`config.mk`:
```
export PLATFORM = ihp-sg13g2
export DESIGN_NAME = analog_wload_seq_flat
export DESIGN_NICKNAME = d
export VERILOG_FILES = /design/src/rtl/ising_pkg.sv /design/src/rtl/analog_wload_seq_if.sv /design/src/rtl/analog_wload_seq_phase_cnt.sv /design/src/rtl/analog_wload_seq.sv /design/src/flat_wrapper.sv
export SDC_FILE = /design/constraint.sdc
export NUM_CORES = 1
export LEC_CHECK = 0
export ABC_AREA = 1
export BUFFER_PORTS_ARGS = -buffer_cell sg13g2_buf_2
export CORE_MARGIN = 20
export CORE_UTILIZATION = 43
export CTS_BUF_LIST = sg13g2_buf_16
export DETAILED_ROUTE_END_ITERATION = 12
export PLACE_DENSITY = 0.67
export SLEW_MARGIN = 20
export SYNTH_ARGS = -nofsm -noshare
export SYNTH_HDL_FRONTEND = slang
export SYNTH_HIERARCHICAL = 1
export SYNTH_SLANG_ARGS = --single-unit
```
`constraint.sdc`:
```
create_clock -name clk_i -period 2.9 [get_ports clk_i]
set_input_delay 0.58 -clock clk_i [delete_from_list [all_inputs] [get_ports clk_i]]
set_output_delay 0.58 -clock clk_i [all_outputs]
set_load 0.01 [all_outputs]
```
`src/rtl/ising_pkg.sv`:
```
// -----------------------------------------------------------------------------
// ising_pkg
// Shared constants and types for the analog Ising weight-load path.
//   ANALOG_DEPTH  default number of analog rows (one-hot write address width)
//   DATA_W        default row width in bits (DATASPIN*BITJ)
//   CFG_W         width of the timing/row-count fields held in wload_cfg_t
//   wload_state_e sequencer states
//   wload_cfg_t   configuration sampled when a load sequence is accepted
// -----------------------------------------------------------------------------
package ising_pkg;

  localparam int ANALOG_DEPTH = 256;
  localparam int DATA_W       = 256;
  localparam int CFG_W        = 32;

  typedef enum logic [2:0] {
    WL_IDLE,
    WL_READ,
    WL_WAIT,
    WL_HIGH,
    WL_LOW,
    WL_DONE
  } wload_state_e;

  typedef struct packed {
    logic [CFG_W-1:0] num_rows;  // already clamped to the analog depth
    logic [CFG_W-1:0] wen_high;  // already forced to at least 1
    logic [CFG_W-1:0] wen_low;   // 0 skips the LOW phase
  } wload_cfg_t;

endpackage

```
`src/rtl/analog_wload_seq_if.sv`:
```
// -----------------------------------------------------------------------------
// analog_wload_seq_if
// Bundles the wmem read port and the analog macro weight-write port.
//   wmem_ren      read enable towards wmem
//   wmem_raddr    wmem row address
//   wmem_rdata    wmem row data, valid one cycle after wmem_ren
//   analog_wen    analog write enable
//   analog_waddr  one-hot analog row select
//   analog_wdata  analog write data
// Modports: master = the sequencer, slave = wmem + analog macro side.
// -----------------------------------------------------------------------------
interface analog_wload_seq_if #(
  parameter int ANALOG_DEPTH = ising_pkg::ANALOG_DEPTH,
  parameter int DATA_W       = ising_pkg::DATA_W
);

  localparam int ADDR_W = $clog2(ANALOG_DEPTH);

  logic                    wmem_ren;
  logic [ADDR_W-1:0]       wmem_raddr;
  logic [DATA_W-1:0]       wmem_rdata;
  logic                    analog_wen;
  logic [ANALOG_DEPTH-1:0] analog_waddr;
  logic [DATA_W-1:0]       analog_wdata;

  modport master (
    output wmem_ren, wmem_raddr, analog_wen, analog_waddr, analog_wdata,
    input  wmem_rdata
  );

  modport slave (
    input  wmem_ren, wmem_raddr, analog_wen, analog_waddr, analog_wdata,
    output wmem_rdata
  );

endinterface

```
`src/rtl/analog_wload_seq_phase_cnt.sv`:
```
// -----------------------------------------------------------------------------
// wload_phase_cnt
// Loadable down-counter with a zero flag; times both the HIGH and LOW phases.
// The count saturates at zero, so any load value up to 2^CNT_W-1 is safe.
//   clk_i       clock
//   rst_ni      asynchronous active-low reset
//   load_i      load load_val_i (takes priority over dec_i)
//   load_val_i  value to load
//   dec_i       decrement when non-zero
//   zero_o      count is zero
// -----------------------------------------------------------------------------
module wload_phase_cnt #(
  parameter int CNT_W = 32
) (
  input  logic             clk_i,
  input  logic             rst_ni,
  input  logic             load_i,
  input  logic [CNT_W-1:0] load_val_i,
  input  logic             dec_i,
  output logic             zero_o
);

  logic [CNT_W-1:0] cnt_q;

  // NOTE: sequential state is always written with <= so every flop samples
  // the pre-edge values of its inputs, whatever the statement order.
  always_ff @(posedge clk_i or negedge rst_ni) begin
    if (!rst_ni) begin
      cnt_q <= '0;
    end else if (load_i) begin
      cnt_q <= load_val_i;
    end else if (dec_i && (cnt_q != '0)) begin
      cnt_q <= cnt_q - CNT_W'(1);
    end
  end

  assign zero_o = (cnt_q == '0);

endmodule

```
`src/rtl/analog_wload_seq.sv`:
```
// -----------------------------------------------------------------------------
// analog_wload_seq
// Loads coupling weights row by row from wmem into the analog Ising macro.
// Per row: READ (ren) -> WAIT (capture data) -> HIGH (wen, H cycles)
// -> LOW (hold, L cycles, skipped when L=0). Row period is 2+H+L cycles.
//   clk_i, rst_ni   clock, asynchronous active-low reset
//   start_i         one-cycle start pulse, accepted only when idle
//   abort_i         synchronous abort, honoured only while busy
//   num_rows_i      rows to load (clamped to ANALOG_DEPTH), sampled at start
//   wen_high_i      write-enable high cycles (0 acts as 1), sampled at start
//   wen_low_i       post-write hold cycles (0 skips LOW), sampled at start
//   wl              wmem read port + analog write port (master modport)
//   busy_o          sequence in progress (READ/WAIT/HIGH/LOW)
//   done_o          one-cycle completion pulse
//   aborted_o       sticky: last sequence aborted; cleared by the next start
// -----------------------------------------------------------------------------
module analog_wload_seq #(
  parameter int ANALOG_DEPTH = ising_pkg::ANALOG_DEPTH,
  parameter int DATA_W       = ising_pkg::DATA_W,
  parameter int CNT_W        = ising_pkg::CFG_W,
  parameter int ADDR_W       = $clog2(ANALOG_DEPTH)
) (
  input  logic                 clk_i,
  input  logic                 rst_ni,
  input  logic                 start_i,
  input  logic                 abort_i,
  input  logic [ADDR_W:0]      num_rows_i,
  input  logic [CNT_W-1:0]     wen_high_i,
  input  logic [CNT_W-1:0]     wen_low_i,
  analog_wload_seq_if.master   wl,
  output logic                 busy_o,
  output logic                 done_o,
  output logic                 aborted_o
);

  import ising_pkg::*;

  localparam int              ROW_W   = ADDR_W + 1;
  localparam logic [ROW_W-1:0] ROW_ONE = ROW_W'(1);

  wload_state_e            state_q;
  wload_cfg_t              cfg_q;
  logic [ROW_W-1:0]        row_q;
  logic                    ren_q;
  logic [ADDR_W-1:0]       raddr_q;
  logic                    wen_q;
  logic [ANALOG_DEPTH-1:0] waddr_q;
  logic [DATA_W-1:0]       wdata_q;
  logic                    busy_q;
  logic                    done_q;
  logic                    aborted_q;

  // Start-time configuration after clamping / substitution.
  logic [ROW_W-1:0] num_rows_clamped;
  logic [CNT_W-1:0] wen_high_eff;

  assign num_rows_clamped = (num_rows_i > ROW_W'(ANALOG_DEPTH)) ? ROW_W'(ANALOG_DEPTH)
                                                                 : num_rows_i;
  assign wen_high_eff     = (wen_high_i == '0) ? CNT_W'(1) : wen_high_i;

  // Row bookkeeping; the row counter is one bit wider than the address so a
  // full-depth load compares against ANALOG_DEPTH without wrapping.
  logic [ROW_W-1:0] row_next;
  logic             row_last;
  assign row_next = row_q + ROW_ONE;
  assign row_last = (CFG_W'(row_next) == cfg_q.num_rows);

  // Phase counter control: loaded with (phase length - 1) on entry to HIGH
  // and LOW, so zero_o marks the final cycle of the current phase.
  logic             cnt_load;
  logic [CNT_W-1:0] cnt_val;
  logic             cnt_dec;
  logic             cnt_zero;

  // NOTE: every always_comb output gets a default first so no path through
  // the block leaves it unassigned, which would infer a latch.
  always_comb begin
    cnt_load = 1'b0;
    cnt_val  = '0;
    cnt_dec  = 1'b0;
    if (state_q == WL_WAIT) begin
      cnt_load = 1'b1;
      cnt_val  = cfg_q.wen_high[CNT_W-1:0] - CNT_W'(1);
    end else if ((state_q == WL_HIGH) && cnt_zero) begin
      // Harmless when L=0: the next WAIT reloads before the count is used.
      cnt_load = 1'b1;
      cnt_val  = cfg_q.wen_low[CNT_W-1:0] - CNT_W'(1);
    end else begin
      cnt_dec  = (state_q == WL_HIGH) || (state_q == WL_LOW);
    end
  end

  wload_phase_cnt #(.CNT_W(CNT_W)) u_phase_cnt (
    .clk_i      (clk_i),
    .rst_ni     (rst_ni),
    .load_i     (cnt_load),
    .load_val_i (cnt_val),
    .dec_i      (cnt_dec),
    .zero_o     (cnt_zero)
  );

  // Last cycle of a row: end of LOW, or end of HIGH when LOW is skipped.
  logic row_end;
  assign row_end = cnt_zero &&
                   (((state_q == WL_HIGH) && (cfg_q.wen_low == '0)) || (state_q == WL_LOW));

  always_ff @(posedge clk_i or negedge rst_ni) begin
    if (!rst_ni) begin
      // NOTE: the row data register is a plain flop bank, so it is reset
      // along with the control state to keep the write bus at zero.
      state_q   <= WL_IDLE;
      cfg_q     <= '0;
      row_q     <= '0;
      ren_q     <= 1'b0;
      raddr_q   <= '0;
      wen_q     <= 1'b0;
      waddr_q   <= '0;
      wdata_q   <= '0;
      busy_q    <= 1'b0;
      done_q    <= 1'b0;
      aborted_q <= 1'b0;
    end else if (busy_q && abort_i) begin
      state_q   <= WL_IDLE;
      ren_q     <= 1'b0;
      wen_q     <= 1'b0;
      waddr_q   <= '0;
      wdata_q   <= '0;
      busy_q    <= 1'b0;
      aborted_q <= 1'b1;
    end else begin
      done_q <= 1'b0;
      unique case (state_q)
        WL_IDLE: begin
          if (start_i) begin
            aborted_q      <= 1'b0;
            cfg_q.num_rows <= CFG_W'(num_rows_clamped);
            cfg_q.wen_high <= CFG_W'(wen_high_eff);
            cfg_q.wen_low  <= CFG_W'(wen_low_i);
            row_q          <= '0;
            if (num_rows_clamped == '0) begin
              state_q <= WL_DONE;
              done_q  <= 1'b1;
            end else begin
              state_q <= WL_READ;
              ren_q   <= 1'b1;
              raddr_q <= '0;
              busy_q  <= 1'b1;
            end
          end
        end
        WL_READ: begin
          ren_q   <= 1'b0;
          state_q <= WL_WAIT;
        end
        WL_WAIT: begin
          wdata_q <= wl.wmem_rdata;
          waddr_q <= ANALOG_DEPTH'(1) << row_q[ADDR_W-1:0];
          wen_q   <= 1'b1;
          state_q <= WL_HIGH;
        end
        WL_HIGH: begin
          if (cnt_zero) begin
            wen_q   <= 1'b0;
            state_q <= WL_LOW;
          end
        end
        WL_LOW: ;
        WL_DONE: state_q <= WL_IDLE;
        default: state_q <= WL_IDLE;
      endcase

      // Placed after the case so it overrides the HIGH->LOW move when LOW is
      // skipped; both paths share the same next-row decision.
      if (row_end) begin
        waddr_q <= '0;
        wdata_q <= '0;
        if (row_last) begin
          state_q <= WL_DONE;
          done_q  <= 1'b1;
          busy_q  <= 1'b0;
        end else begin
          row_q   <= row_next;
          state_q <= WL_READ;
          ren_q   <= 1'b1;
          raddr_q <= row_next[ADDR_W-1:0];
        end
      end
    end
  end

  assign wl.wmem_ren     = ren_q;
  assign wl.wmem_raddr   = raddr_q;
  assign wl.analog_wen   = wen_q;
  assign wl.analog_waddr = waddr_q;
  assign wl.analog_wdata = wdata_q;
  assign busy_o          = busy_q;
  assign done_o          = done_q;
  assign aborted_o       = aborted_q;

endmodule
```
`src/flat_wrapper.sv`:
```
// flat-port wrapper written by rule: the top's interface ports become plain ports
module analog_wload_seq_flat import ising_pkg::*;
#(
  parameter int ANALOG_DEPTH = ising_pkg::ANALOG_DEPTH,
  parameter int DATA_W       = ising_pkg::DATA_W,
  parameter int CNT_W        = ising_pkg::CFG_W,
  parameter int ADDR_W       = $clog2(ANALOG_DEPTH)
)
  (clk_i, rst_ni, start_i, abort_i, num_rows_i, wen_high_i, wen_low_i, busy_o, done_o, aborted_o, wl_wmem_ren, wl_wmem_raddr, wl_analog_wen, wl_analog_waddr, wl_analog_wdata, wl_wmem_rdata);
  analog_wload_seq_if #(.ANALOG_DEPTH(ANALOG_DEPTH), .DATA_W(DATA_W)) wl_i ();
  input  logic clk_i;
  input  logic rst_ni;
  input  logic start_i;
  input  logic abort_i;
  input  logic [ADDR_W:0] num_rows_i;
  input  logic [CNT_W-1:0] wen_high_i;
  input  logic [CNT_W-1:0] wen_low_i;
  output logic busy_o;
  output logic done_o;
  output logic aborted_o;
  output wire logic [$bits(wl_i.wmem_ren)-1:0] wl_wmem_ren;
  output wire logic [$bits(wl_i.wmem_raddr)-1:0] wl_wmem_raddr;
  output wire logic [$bits(wl_i.analog_wen)-1:0] wl_analog_wen;
  output wire logic [$bits(wl_i.analog_waddr)-1:0] wl_analog_waddr;
  output wire logic [$bits(wl_i.analog_wdata)-1:0] wl_analog_wdata;
  input wire logic [$bits(wl_i.wmem_rdata)-1:0] wl_wmem_rdata;
  assign wl_wmem_ren = wl_i.wmem_ren;
  assign wl_wmem_raddr = wl_i.wmem_raddr;
  assign wl_analog_wen = wl_i.analog_wen;
  assign wl_analog_waddr = wl_i.analog_waddr;
  assign wl_analog_wdata = wl_i.analog_wdata;
  assign wl_i.wmem_rdata = wl_wmem_rdata;
  analog_wload_seq #(.ANALOG_DEPTH(ANALOG_DEPTH), .DATA_W(DATA_W), .CNT_W(CNT_W), .ADDR_W(ADDR_W)) u_core (.clk_i(clk_i), .rst_ni(rst_ni), .start_i(start_i), .abort_i(abort_i), .num_rows_i(num_rows_i), .wen_high_i(wen_high_i), .wen_low_i(wen_low_i), .wl(wl_i), .busy_o(busy_o), .done_o(done_o), .aborted_o(aborted_o));
endmodule
```
Word-level counts from Yosys, hierarchy flattened
Cells that the tools add are included.

storage, ports and cells
  register bits = 642
  output and inout port bits = 525
  logic and storage cells = 107

cells by class
  $add $sub $neg = 4
  $lt $le $gt $ge = 1
  eq/ne operators = 9
  shifts and indexed selects = 1
  multiplexer cells = 55
  bitwise gates (word level) = 1
  reduce and logical (&&, ||, !) cells = 22

operator list
  kind                   count
  $mux 256               6
  $shl 1x8->256 const A  1
  $mux 32                5
  $logic_not 32->1       3
  $sub 32x1->32 const B  3
  $mux 9                 5
  $mux 8                 5
  $reduce_bool 32->1     1
  $mux 1                 25
  $mux 3                 6
  $pmux 3 s5             1
  $add 9x1->9 const B    1
  $eq 9x9->1             1
  $gt 9x9->1 const B     1
  $logic_not 9->1        1
  $ne 4x2->1 const B     2
  $eq 3x2->1 const B     2
  $ne 3x2->1 const B     2
  $reduce_and 3->1       2
  $reduce_bool 2->1      3
  $reduce_bool 3->1      2
  $logic_and 1x1->1      5
  $pmux 1 s2             2
  $reduce_and 2->1       2
  5 further kinds        6

Longest topological paths before layout
Gate-level depths: netlist of run 1.

  depth in word-level cells = 9
  gate-level depth with buffers = 23

Cells and area by module
The synthesis of run 1 kept the hierarchy.

by module, submodules not included
  module            times used  cells each  area each (sq um)
  analog_wload_seq  1           3170        53198.2
  wload_phase_cnt   1           308         3826.5

Worst setup path after synthesis of run 1
No wires, ideal clock.

  kind = register to register
  from = register u_core.u_phase_cnt.cnt_q[0]
  to = register u_core.u_phase_cnt.cnt_q[18]
  data arrival time = 2.750 ns
  data required time = 2.778 ns
  path slack = 0.028 ns
  cell stages (with the launch flop) = 21
  cell sequence = dfrbpq_1 nor2_2 nand4_1 nor3_2 nand3_1 nor3_2 nand3_1 nor3_2 nand3_1 inv_1 inv_1 nor2_1 inv_1 buf_1 nand2_1 buf_1 buf_1 buf_1 a22oi_1 nand2_1 o21ai_1

RTL lines
  element                                       RTL line                          text
  from (decl)                                   analog_wload_seq_phase_cnt.sv:23  logic [CNT_W-1:0] cnt_q;
  from (signal assigned)                        analog_wload_seq_phase_cnt.sv:31  cnt_q <= load_val_i;
  from (signal assigned)                        analog_wload_seq_phase_cnt.sv:33  cnt_q <= cnt_q - CNT_W'(1);
  $logic_not 32->1 (*)                          analog_wload_seq_phase_cnt.sv:37  assign zero_o = (cnt_q == '0);
  via u_core.cnt_zero                           analog_wload_seq.sv:73            logic cnt_zero;
  $logic_and 1x1->1 (*)                         analog_wload_seq.sv:84            end else if ((state_q == WL_HIGH) && cnt_zero) begin
  $mux 1 (*)                                    analog_wload_seq.sv:84
  $mux 1 (*)                                    analog_wload_seq.sv:81            if (state_q == WL_WAIT) begin
  via u_core.cnt_load                           analog_wload_seq.sv:70            logic cnt_load;
  $mux 32 or $reduce_bool 2->1 (tied branches)  n/a

The timed path passes the listed nets; every way through them passes the cells marked *. The select of a mux whose other input is x is not followed.
A chain may end at the register's enable or synchronous reset.

Final worst setup path of run 1
  from = register u_core.u_phase_cnt.cnt_q[1]
  to = register u_core.waddr_q[161] (netlist: u_core/wl.analog_waddr[161])

on the way
  longest elaborated chain between the ends = 4

ends and longest elaborated chain
  element                RTL line                          text
  $logic_not 32->1 (*)   analog_wload_seq_phase_cnt.sv:37
  via u_core.cnt_zero    analog_wload_seq.sv:73
  $logic_and 1x1->1 (*)  analog_wload_seq.sv:104           assign row_end = cnt_zero &&
  $mux 256               analog_wload_seq.sv:174           if (row_end) begin
  $mux 256               analog_wload_seq.sv:122           end else if (busy_q && abort_i) begin
  to (signal assigned)   analog_wload_seq.sv:157           waddr_q <= ANALOG_DEPTH'(1) << row_q[ADDR_W-1:0];
  to (decl)              analog_wload_seq.sv:47            logic [ANALOG_DEPTH-1:0] waddr_q;

The timed path passes the listed nets; every way through them passes the cells marked *.

==> results.md, run 1 <==
Run status:
- The flow ran to the end, but the final reports show violations.
- The final reports fail on fanout limit.

CTS:
- After clock tree synthesis, the flow added hold-fix buffers numbering 0.
- The clock buffer count from CTS is between 90 and 100.
- The number of clock sinks seen by CTS is 642.
- After clock tree synthesis, the clock-pin slew on the worst setup and hold paths is 30 ps.
- The H-tree was split into 4 levels.
- Clock latency on the worst-skew pair, taken at its later pin, is ~370 ps.
- The root buffer cell is sg13g2_buf_16.
- TritonCTS built the clock tree.
- The number of buffers between clock root and the deepest sink is 3.

Worst setup path:
- The source of the critical timing path is u_core/u_phase_cnt/cnt_q[1].
- The worst register-to-register path has a setup slack of 170 ps.
- The worst setup path endpoint is u_core/wl.analog_waddr[161].
- STA classifies the critical path endpoint as a flop.
- The setup path with the least slack is of type reg2reg.
- The end of the worst register-to-register path is u_core/wl.analog_waddr[161].
- For the worst setup path, the data arrival time is between 2000 and 3000 ps.
- Of all nets on the critical path, the largest fanout is 7.
- The worst-case reg-to-reg path depth is 24.
- The type of element launching the critical path is a flop.
- The start of the worst register-to-register path is u_core/u_phase_cnt/cnt_q[1].
- STA puts the critical path data required time at between 3000 and 4000 ps.

Synthesis:
- Counting every net in the synthesized netlist gives 3811.
- For this run, the number of Yosys warnings is 5.
- The share of synthesized cell area in and, or, nand and nor gates is 0.241.
- The number of standard cells after synthesis is ~3500.
- The parity-gate share of the synthesized area counting xor and xnor cells is 0.00993.
- The flop and latch count out of synthesis is between 600 and 700.
- In this run the cell area of the synthesized design comes to 57000 µm².
- The largest family of logic cells by synthesized area is simple AND/OR/NAND/NOR gates.
- For this run, the leading register cell type out of synthesis is sg13g2_dfrbpq_1.
- Of the synthesized area, sequential elements account for 0.552.
- The post-synthesis mux area share is 0.00859.
- In this run the mean area of a mapped cell was ~16 µm².
- The complex-gate fraction of the synthesized area is 0.0736.
- Synthesis instantiated 35 different standard cells from the library.

Detailed routing:
- The remaining antenna violation count is 0.
- The routed wire length is between 150000 and 200000 µm.
- For this run, the detailed router's first-pass iteration total came to 5.
- The violation count after the first detailed-route iteration is around 1600.
- Using the TritonRoute via totals, the vias-per-cell ratio works out to between 6 and 7.
- The via count is 28300.
- The number of DRC violations after detailed routing is 0.
- Dividing the detail-routed wire length by the instance count gives between 30 and 40 µm.

Cells and area:
- The number of nets in the final layout is between 5000 and 6000.
- Of the cells placed in the final design, the portion with a size suffix greater than 1 is 0.237.
- Registers take between 30000 and 40000 µm².
- The finished layout holds around 4700 standard cells, fillers aside.
- The library cells used most frequently in the layout, excluding fill and tap cells, are 904 x sg13g2_buf_2, 680 x sg13g2_nand2_1, 641 x sg13g2_dfrbpq_1.
- The leading cell type in the layout, fill and taps excluded is sg13g2_buf_2.
- The count of filler cells inserted in the layout is approximately 7300.
- The area growth from synthesis to final layout is 22.6%.
- Summing all multi-input logic gate instances after layout gives approximately 19000 µm².

Pwr:
- The largest vdd supply drop is around 8500 µV.
- The total power is between 20 and 25 mW.
- The power density of the placed cells is 302 nW/µm².
- The analysis attributes to cell leakage a power of 4240 nW.

Die:
- The number of top-level design ports is about 860.
- The number of tapcells is 0.
- The die is just over 400 µm tall.
- The site row count is between 90 and 100.
- The area enclosed by the die boundary is approximately 160000 µm².
- From left edge to right edge, the die measures around 400 µm.
- The placeable core area is around 130000 µm².
- The initial utilization of the core area, before any placement, comes to 0.436.

Global route:
- The via count of the first global-routing pass is approximately 28000.
- After global routing the overflow that remains totals 0.
- The initial antenna violation count came to 1.
- Entering global routing, the biggest net connects 17 pins.
- The first global-routing pass estimated about 220000 µm of wire.
- The aggregate global-route resource usage is 0.118.

STA:
- The number of max-slew violations in the final report is 0.
- At the pin with the least slew margin, the transition time is roughly 760 ps.
- The max-fanout violation count is 2.
- The clock arrives with 46.1 ps of skew.
- The maximum clock frequency is 0.367 GHz.
- The count of final hold-check violations was 0.
- The relative slew slack is 0.698.
- The shortest period the worst path allows is approximately 2700 ps.
- The portion of the clock cycle consumed by the worst path in the final layout is 0.941.
- The number of failing setup endpoints in the final timing report is 0.
- The tightest hold margin is 289 ps.

Place:
- Counting tap cells, the placed design contains a total of between 4000 and 5000 instances.
- The number of buffer cells added on primary ports is about 860.
- Routability-driven placement finished with a final weighted congestion of 0.634.
- The sum of net half-perimeters after detailed placement is ~130000 µm.

Flow run:
- Max-cap violations in this run came to 0.

Worst hold path:
- The class of the most critical hold timing path is reg2reg.
## sequential cells by signal, summed over array words and instances, names as in the netlist
register,count
u_core/wl.analog_wdata,256
u_core/wl.wmem_raddr,8
u_core/wl.analog_wen,1
u_core/wl.wmem_ren,1
u_core/u_phase_cnt/cnt_q,32
u_core/done_o,1
u_core/wl.analog_waddr,256
u_core/busy_o,1
u_core/row_q,9
u_core/state_q,3
u_core/cfg_q,73
u_core/aborted_o,1
## what timing repair did
item | CTS | global route
setup endpoints to repair | 54 | 529
gates resized for setup | 0 | 43
setup buffers | 5 | 9
pin swaps | 2 | 9
## critical path: stages (launching register included)
cell and delay [ps]:
sg13g2_dfrbpq_1 200, sg13g2_nor2_2 100, sg13g2_nand4_1 170, sg13g2_nor3_2 130, sg13g2_nand3_1 140, sg13g2_nor3_2 130
sg13g2_nand3_1 160, sg13g2_nor3_2 140, sg13g2_nand3_1 160, sg13g2_inv_2 60, sg13g2_inv_1 50, sg13g2_nor2_2 70
sg13g2_inv_2 60, sg13g2_nor2_2 50, sg13g2_nand3_1 100, sg13g2_buf_2 120, sg13g2_nand3_1 70, sg13g2_buf_8 110
sg13g2_nor2_2 40, sg13g2_buf_4 90, sg13g2_buf_4 90, sg13g2_buf_1 120, sg13g2_buf_1 160, sg13g2_nand3_1 60
sg13g2_nand2_1 50
## Yosys cell counts (all sizes together), types with 7 or more instances
cell	instances	area, µm²
inv	391	2160
mux2	27	490
xor2	7	102
nor3	31	354
buf	258	4420
nor4	14	163
a21oi	46	423
nand4	24	261
nand2b	43	401
nor2b	16	149
nand2	716	5330
xnor2	32	464
nor2	206	1520
nand3	605	5490
o21ai	404	3670
dfrbpq	642	31500
## worst min path at each step
stage                               start                    endpoint  slack [ps]  depth (start not counted)
5_1_grt                 wl_wmem_rdata[31]  u_core/wl.analog_wdata[31]         170                          3
6_report          u_core/wl.wmem_raddr[4]     u_core/wl.wmem_raddr[4]         290                          2
2_1_floorplan            u_core/cfg_q[64]            u_core/cfg_q[64]         280                          2
3_5_place_dp   u_core/wl.analog_waddr[19]  u_core/wl.analog_waddr[19]         280                          2
3_3_place_gp      u_core/wl.wmem_raddr[2]     u_core/wl.wmem_raddr[2]         280                          2
4_1_cts        u_core/wl.analog_waddr[73]  u_core/wl.analog_waddr[73]         290                          2
## power breakdown
group,internal [mW],switching (mW)
registers,11.9,0.0575
logic,0.284,0.343
clock network,5.70,2.77
## area by class of cell
| type | instances | share of cell area |
|---|---|---|
| multi-input combinational | 2187 | 0.272 |
| inverter | 391 | 0.0310 |
| sequential | 642 | 0.450 |
| clock inverter | 1 | 0.0000779 |
| antenna | 2 | 0.000156 |
| timing repair buffer | 1377 | 0.173 |
| clock buffer | 114 | 0.0740 |
## routing by layer
layer   GRT usage  up-vias  wire length [µm]
Metal1          -    14200                 -
Metal2      0.297    13300             81000
Metal3      0.184      744             66600
Metal4    0.00202        9              5690
Metal5          0        -                41
## cells by family (layout without fill, tap and decap cells)
family,after synthesis,in the layout
xor+xnor,39,39
other cells,0,2
mux,27,27
compound gates,459,459
buf+inv,649,1883
simple gates,1662,1662
flops,642,642
## stage by stage
step	cell area, µm²	utilization	setup slack (ps)	TNS (ps)
5_1_grt	69900	0.535	-25.4	-278
3_3_place_gp	64400	0.493	57.8	0
6_report	69900	0.535	173	0
3_5_place_dp	64400	0.493	-51.0	-885
4_1_cts	69600	0.533	2.44	0
2_1_floorplan	57000	-	27.9	0
(Power assumes the default switching activity.)
==> inputs of run 2 (changes only) <==
PLACE_DENSITY = 0.82   (was 0.67)
==> run 2 against run 1 <==
The flow still finishes with violations (fanout limit). Fmax is 0.89% lower. Register-to-register slack got worse by 20 ps. Cell area hardly changed. Hold slack about the same. Critical path type unchanged. Largest cell class unchanged.
==> results.md, run 2 (same netlist as run 1, synthesis figures left out) <==
STA:
- The portion of the clock cycle consumed by the worst path in the final layout is 0.949.
- The setup clock skew after layout is about 40 ps.
- Timing would allow up to roughly 0.36 GHz.
- The tightest hold margin is roughly 290 ps.
- Counting I/O delays and the setup requirement, the final critical path takes roughly 2800 ps.
- At the pin with the least slew margin, the transition time is 741 ps.
- The relative slew slack is 0.705.
- The max-fanout violation count is 1.
- The worst setup margin is approximately 150 ps.
- The count of final hold-check violations is 0.
- Setup repair after global routing could not meet its margin everywhere.
- The final total negative setup slack is 0 ps.
- The number of failing setup endpoints in the final timing report is 0.
- The number of max-slew violations in the final report is 0.

Pwr:
- The cell-internal power is 17.9 mW.
- For this design the total switching power over the nets is between 3 and 4 mW.
- Of the total power, registers draw 0.569.
- Of the total power, the share spent switching nets is 0.150.
- The share of total power dissipated in the clock network is 0.401.
- The standby leakage power is ~4300 nW.
- In this run the power density over the cells is 301 nW/µm².
- The share of power burned in combinational logic is 0.030.
- The design draws around 21 mW.
- The largest vdd supply drop is 7420 µV.

Die:
- The die outline height is 404 µm.
- In this run the horizontal extent of the chip is just over 400 µm.
- The area enclosed by the die boundary is around 160000 µm².
- The floorplan step defined a core boundary enclosing around 130000 µm².
- The initial cell density of the core is 0.436.
- The number of top-level design ports is roughly 860.
- The initialized floorplan defines between 90 and 100 standard-cell rows.
- The number of tapcells is 0.

Worst setup path:
- The worst setup path is captured at a flop.
- The flop-to-flop setup slack is 150 ps.
- The worst setup path endpoint is u_core/wl.analog_waddr[160].
- The critical path goes through nor2_2 > nand4_1 > nor3_2 > nand3_1 > nor3_2 > nand3_1 > nor3_2 > nand3_1 > inv_2 > inv_1 > nor2_2 > inv_1 > nor2_1 > nand3_1 > buf_1 > nand3_1 > buf_8 > nor2_2 > buf_1 > buf_1 > nand3_1 > nand2_1.
- The buffers plus inverters on the worst setup path is 7.
- The worst-case reg-to-reg path depth is 22.
- In this run the critical register-to-register path is captured at u_core/wl.analog_waddr[160].
- The arrival time at the worst endpoint is about 3000 ps.
- The type of element launching the critical path is a flop.
- Of all nets on the critical path, the largest fanout is 8.
- The cell with the biggest individual delay on the critical path is sg13g2_nand3_1.
- For the worst setup path, the data required time is 3120 ps.
- The cell depth of the worst setup path is 22.
- The source of the critical timing path is u_core/u_phase_cnt/cnt_q[1].
- The cell family contributing the most delay on the critical path is simple AND/OR/NAND/NOR gates.
- The worst setup path is of the reg2reg kind.
- The worst stage delay on the critical path is 200 ps.
- In this run the critical register-to-register path is launched from u_core/u_phase_cnt/cnt_q[1].
- Counting stages on the worst path, the most repeated cell is sg13g2_nand3_1.

Global route:
- For this run, the total global-route usage over all layers was measured as 0.122.
- The first global-routing pass estimated about 230000 µm of wire.
- The total congestion overflow after global routing is 0.
- The initial antenna violation count came to 0.
- Entering global routing, the biggest net connects 17 pins.
- The via count of the first global-routing pass came to roughly 29000.

Detailed routing:
- The number of vias per cell is 6.21.
- After detailed routing, the wire length on Metal2 is between 80000 and 90000 µm.
- Once detail routing completed, the nets flagged for antenna violations numbered 0.
- The routed length on Metal3 is between 60000 and 70000 µm.
- The detailed-routed wire length on Metal4 is just under 9000 µm.
- The first TritonRoute pass finished after 5 iterations.
- The final route contains about 29000 vias.
- The detailed router finished its first iteration with ~2200 violations.
- The number of DRC violations after detailed routing is 0.
- After detailed routing, the average wire length per cell comes to approximately 34 µm.
- After detailed routing, the total wire length is about 160000 µm.

Cells and area:
- The antenna cell count is 0.
- The final standard cell area without fillers is between 60000 and 70000 µm².
- The number of nets in the final layout is 5050.
- The leading cell type in the layout, fill and taps excluded is sg13g2_buf_2.
- In the layout the commonest cells are 917 x sg13g2_buf_2, 680 x sg13g2_nand2_1, 640 x sg13g2_dfrbpq_1.
- The post-layout instance count excluding filler cells is 4731.
- The ratio of cells with drive above 1 in the final layout is 0.238.
- At the end of the flow the core is filled with cells to 0.535.
- Relative to the synthesized area, the layout overhead comes to 22.6%.

Place:
- The sum of net half-perimeters after detailed placement is 130000 µm.
- The placed instances occupy a cell area of ~65000 µm².
- Once placement completed, the tool counted placed cells totaling 4598.
- The number of buffer cells added on primary ports is around 860.
- The worst setup slack after placement is around 53 ps.
- The routability-driven placement congestion ratio is about 0.67.

Flow run:
- Across the run, the number of max-cap violations was 0.

CTS:
- The clock buffer count from CTS is slightly below 100.
- TritonCTS built the clock tree.
- The longest clock path from root to sink contains 3 buffers.
- The H-tree level count is 4.
- Clock tree synthesis selected as its root buffer the cell sg13g2_buf_16.
- The number of hold buffers added after CTS is 0.
- The clock-pin slew reported for the worst setup and hold paths after clock tree synthesis is roughly 30 ps.
- The later pin in the worst-skew pair is clocked with a latency of 360 ps.
- The number of clock sinks seen by CTS is roughly 640.

Run status:
- The checks that failed: fanout limit.
- The flow ran to the end, but the final reports show violations.

Worst hold path:
- The class of the most critical hold timing path is reg2reg.
-- run 2: changes by cell type in the layout (fill, tap and decap cells not counted), sizes merged --
| cell | delta |
|---|---|
| buf | +20 |
| inv | -1 |
| antennanp | -2 |
-- run 2: worst register-to-register path: stages (launching register included) --
cell,delay [ps]
sg13g2_dfrbpq_2,190
sg13g2_nor2_2,70
sg13g2_nand4_1,160
sg13g2_nor3_2,110
sg13g2_nand3_1,140
sg13g2_nor3_2,170
sg13g2_nand3_1,200
sg13g2_nor3_2,150
sg13g2_nand3_1,150
sg13g2_inv_2,60
sg13g2_inv_1,60
sg13g2_nor2_2,70
sg13g2_inv_1,50
sg13g2_nor2_1,60
sg13g2_nand3_1,130
sg13g2_buf_1,100
sg13g2_nand3_1,60
sg13g2_buf_8,110
sg13g2_nor2_2,110
sg13g2_buf_1,190
sg13g2_buf_1,170
sg13g2_nand3_1,80
sg13g2_nand2_1,70
-- run 2: area by class of cell --
class	count	area (µm²)
clock buffer	114	5170
fill	6964	60700
inverter	391	2160
multi-input combinational	2187	19000
sequential	642	31500
timing repair buffer	1397	12100
-- run 2: how the worst min path moves through the flow --
stage / startpoint / endpoint / slack (ps) / cells past startpoint
2_1_floorplan: u_core/cfg_q[64] / u_core/cfg_q[64] / 280 / 2
5_1_grt: wen_low_i[29] / u_core/cfg_q[29] / 230 / 3
4_1_cts: u_core/wl.analog_waddr[141] / u_core/wl.analog_waddr[141] / 290 / 2
6_report: u_core/wl.analog_waddr[141] / u_core/wl.analog_waddr[141] / 290 / 2
3_5_place_dp: u_core/wl.analog_waddr[141] / u_core/wl.analog_waddr[141] / 280 / 2
3_3_place_gp: u_core/wl.wmem_raddr[1] / u_core/wl.wmem_raddr[1] / 280 / 2
-- run 2: per-layer routing --
layer / global-route usage / part of all wire / vias to the layer above
Metal4: 0.00478 / 0.056 / 19
Metal5: 0 / 0.00090 / -
Metal3: 0.191 / 0.44 / 1247
Metal1: - / - / 14300
Metal2: 0.301 / 0.51 / 13900
-- run 2: power by group through the flow --
stage,registers [mW],logic [mW],clock network [mW]
final,12.0,0.629,8.45
after global routing,12.0,0.678,8.79
after CTS,12.0,0.632,8.47
after detailed placement,12.1,0.630,0
after global placement,12.1,0.616,0
after floorplan,12.1,0.0926,0
-- run 2: what timing repair did --
action / 4_1_cts / 5_1_grt
resized for setup: 0 / 39
setup endpoints to repair: 0 / 513
setup buffers: 0 / 19
==> inputs of run 3 (changes only) <==
CORE_ASPECT_RATIO = 1.5   (was not set)
PLACE_DENSITY = not set   (was 0.82)
PLACE_DENSITY_LB_ADDON = 0.08   (was not set)
==> run 3 against run 2 <==
The run still ends with fanout limit unresolved. Power rose by 0.32%. Combinational power rose by 3%. Sequential cell count did not move. Hold slack got worse by 1.6 ps. Fmax rose by 2.5%. Die area rose by 0.37%. Critical path depth did not move. Register-to-register slack improved by 70 ps. Sequential power barely moved. Clock skew fell by 26 ps. Sequential share of layout area barely moved. Critical endpoint is now u_core/wl.analog_waddr[48].
==> results.md, run 3 (same netlist as run 1, synthesis figures left out) <==
Run status:
- The run finished, with violations left.
- The checks that failed: fanout limit.

CTS:
- The number of buffers between clock root and the deepest sink is 3.
- The root buffer cell is sg13g2_buf_16.
- Clock tree synthesis inserted a total of roughly 100 buffers.
- Buffers inserted to repair hold after CTS numbered 0.
- The H-tree level count is 4.
- The clock-pin slew reported for the worst setup and hold paths after clock tree synthesis is 30 ps.
- For this design, the sink count on the clock tree is about 640.
- TritonCTS built the clock tree.
- The insertion delay of the later-clocked pin in the worst-skew pair is between 300 and 400 ps.

Die:
- The initial utilization of the core area, before any placement, comes to 0.434.
- Across the placement rows, the number of tap cells is 0.
- Measured along the x axis, the die boundary spans roughly 340 µm.
- The placeable core area is 131000 µm².
- The area enclosed by the die boundary is 164000 µm².
- The die outline height is about 490 µm.
- In this run the core area contains between 100 and 150 standard-cell rows.
- During I/O placement, the number of pins put on the boundary was between 800 and 900.

STA:
- The shortest period the worst path allows is approximately 2700 ps.
- Setup repair after global routing could not meet its margin everywhere.
- The count of final hold-check violations was 0.
- The maximum clock frequency is roughly 0.37 GHz.
- Measured against its own limit, the worst slew margin works out to 0.782.
- The tightest hold margin is about 290 ps.
- The portion of the clock cycle consumed by the worst path in the final layout is 0.926.
- The pin slew with the least headroom to its limit is between 500 and 600 ps.
- The number of max-slew violations in the final report is 0.
- The setup clock skew after layout is ~13 ps.
- In the post-route analysis, the smallest setup slack over all paths is roughly 220 ps.
- Setup violations remaining at the end of the flow were counted as 0.
- The max-fanout violation count is 1.

Cells and area:
- From synthesis to final layout, the design area changed by 22.6%.
- The layout has about 7500 filler cells.
- The post-layout instance count excluding filler cells is 4722.
- After routing the design area is 69900 µm².
- Leaving out fill and tap cells, the most frequent cell in the layout is sg13g2_buf_2.
- The antenna cell count is 0.
- After the last flow step, the layout net total stands at between 5000 and 6000.
- The library cells used most frequently in the layout, excluding fill and tap cells, are 943 x sg13g2_buf_2, 680 x sg13g2_nand2_1, 642 x sg13g2_dfrbpq_1.
- The combined flip-flop and latch cell area is roughly 31000 µm².
- The multi-input gate area in the final layout is between 15000 and 20000 µm².
- At the end of the flow the core is filled with cells to 0.532.
- The ratio of cells with drive above 1 in the final layout is 0.245.

Detailed routing:
- The first detailed-routing pass took 5 iterations.
- In the routed design, unresolved DRC markers number 0.
- In the routed layout, each cell is associated on average with a via count of 5.94.
- In this run the remaining antenna-violating nets after routing total 0.
- The violation count after the first detailed-route iteration is between 1000 and 1500.
- The routed design has around 160000 µm of wire.
- The detailed router placed about 28000 vias in this run.
- The per-cell routed wire length is 34.7 µm.

Pwr:
- The standby leakage power is between 4000 and 5000 nW.
- VDD sags by at most approximately 8700 µV.
- For this design the ratio of total power to cell area is a little over 300 nW/µm².

Worst setup path:
- The critical path required time is 3130 ps.
- The buffers plus inverters on the worst setup path is 8.
- The type of element capturing the critical path is a flop.
- STA classifies the critical path startpoint as a flop.
- Along the worst path, the maximum fanout reaches 8.
- Data on the critical path arrives at its endpoint at 2920 ps.
- The dominant delay contributor by cell family on the critical path is simple AND/OR/NAND/NOR gates.
- The most common cell type on the critical path is sg13g2_nand3_1.
- For this run, the slowest stage of the critical path takes 190 ps.
- Walking the worst path, the cells encountered are nor2_2 > nand4_1 > nor3_2 > nand3_1 > nor3_2 > nand3_1 > nor3_2 > nand3_1 > inv_1 > inv_1 > nor2_2 > inv_1 > nor2_1 > nand3_1 > nand4_1 > buf_8 > buf_8 > buf_2 > buf_4 > buf_2 > nand3_1 > nand2_1.
- The kind of critical path is reg2reg.
- Among all stages on the critical path, the largest delay is contributed by sg13g2_dfrbpq_1.

Worst hold path:
- The class of the most critical hold timing path is reg2reg.

Global route:
- In the global route stage, overall resource usage came out at 0.126.
- The total overflow left after global routing is 0.
- The first-pass GRT wire length is 229000 µm.
- The initial antenna violation count was 1.
- The via count of the first global-routing pass is approximately 28000.
- Entering global routing, the biggest net connects 17 pins.

Place:
- The number of placed cells counting well taps is about 4600.
- Once detailed placement completed, the half-perimeter wirelength came to ~140000 µm.
- The placed cell area is 64400 µm².
- At the end of routability-driven placement, the weighted congestion stood at around 0.67.
- Timing analysis after detailed placement gives a worst setup slack of -389 ps.
- The number of buffer cells added on primary ports is about 860.

Flow run:
- The number of violations of the max-capacitance limit is 0.
run 3: cell types whose count changed in the layout (fill, tap and decap cells not counted), sizes merged:
| cell | delta |
|---|---|
| buf | -9 |
run 3: worst min-delay path, cell delays in order, from the launching register on:
cell	delay, ps
sg13g2_dfrbpq_1	170
sg13g2_nand3_1	40
sg13g2_nand2_1	40
run 3: routing by layer:
metal / vias up / track usage / routed length [µm]
Metal5: - / 0 / 0
Metal1: 14300 / - / -
Metal4: 0 / 0.000945 / 5050
Metal2: 13200 / 0.304 / 83600
Metal3: 618 / 0.208 / 75300
run 3: what timing repair did:
| action | CTS | global route |
|---|---|---|
| setup buffers | 6 | 8 |
| pin swaps | 6 | 11 |
| gates resized for setup | 12 | 74 |
| endpoints found under the setup margin | 198 | 554 |
run 3: final cells by class:
| type | count | area share |
|---|---|---|
| inverter | 391 | 0.0309 |
| multi-input combinational | 2187 | 0.272 |
| sequential | 642 | 0.450 |
| timing repair buffer | 1388 | 0.174 |
| clock buffer | 114 | 0.0739 |
run 3: per-stage QoR:
step / setup TNS, ps / power [mW]
CTS: 0 / 21.2
global route: -301 / 21.6
finish: 0 / 21.1
detailed placement: -26250 / 12.7
floorplan: 0 / 12.2
global placement: 0 / 12.7
run 3: final timing paths:
check / start / to / slack (ps) / cells after the start
setup / recovery: u_core/u_phase_cnt/cnt_q[1] / u_core/wl.analog_waddr[48] / 220 / 22
hold / removal: u_core/wl.wmem_raddr[5] / u_core/wl.wmem_raddr[5] / 290 / 2
setup reg to reg: u_core/u_phase_cnt/cnt_q[1] / u_core/wl.analog_waddr[48] / 220 / 22
hold reg to reg: u_core/wl.wmem_raddr[5] / u_core/wl.wmem_raddr[5] / 290 / 2
max in group asynchronous: rst_ni / u_core/wl.analog_waddr[12] / 1510 / 5
min in group asynchronous: rst_ni / u_core/wl.analog_wdata[185] / 540 / 1
run 3: power by group:
| part | total (mW) | internal [mW] | switching [mW] |
|---|---|---|---|
| logic | 0.646 | 0.287 | 0.359 |
| clock network | 8.50 | 5.70 | 2.80 |
| registers | 12.0 | 11.9 | 0.0710 |
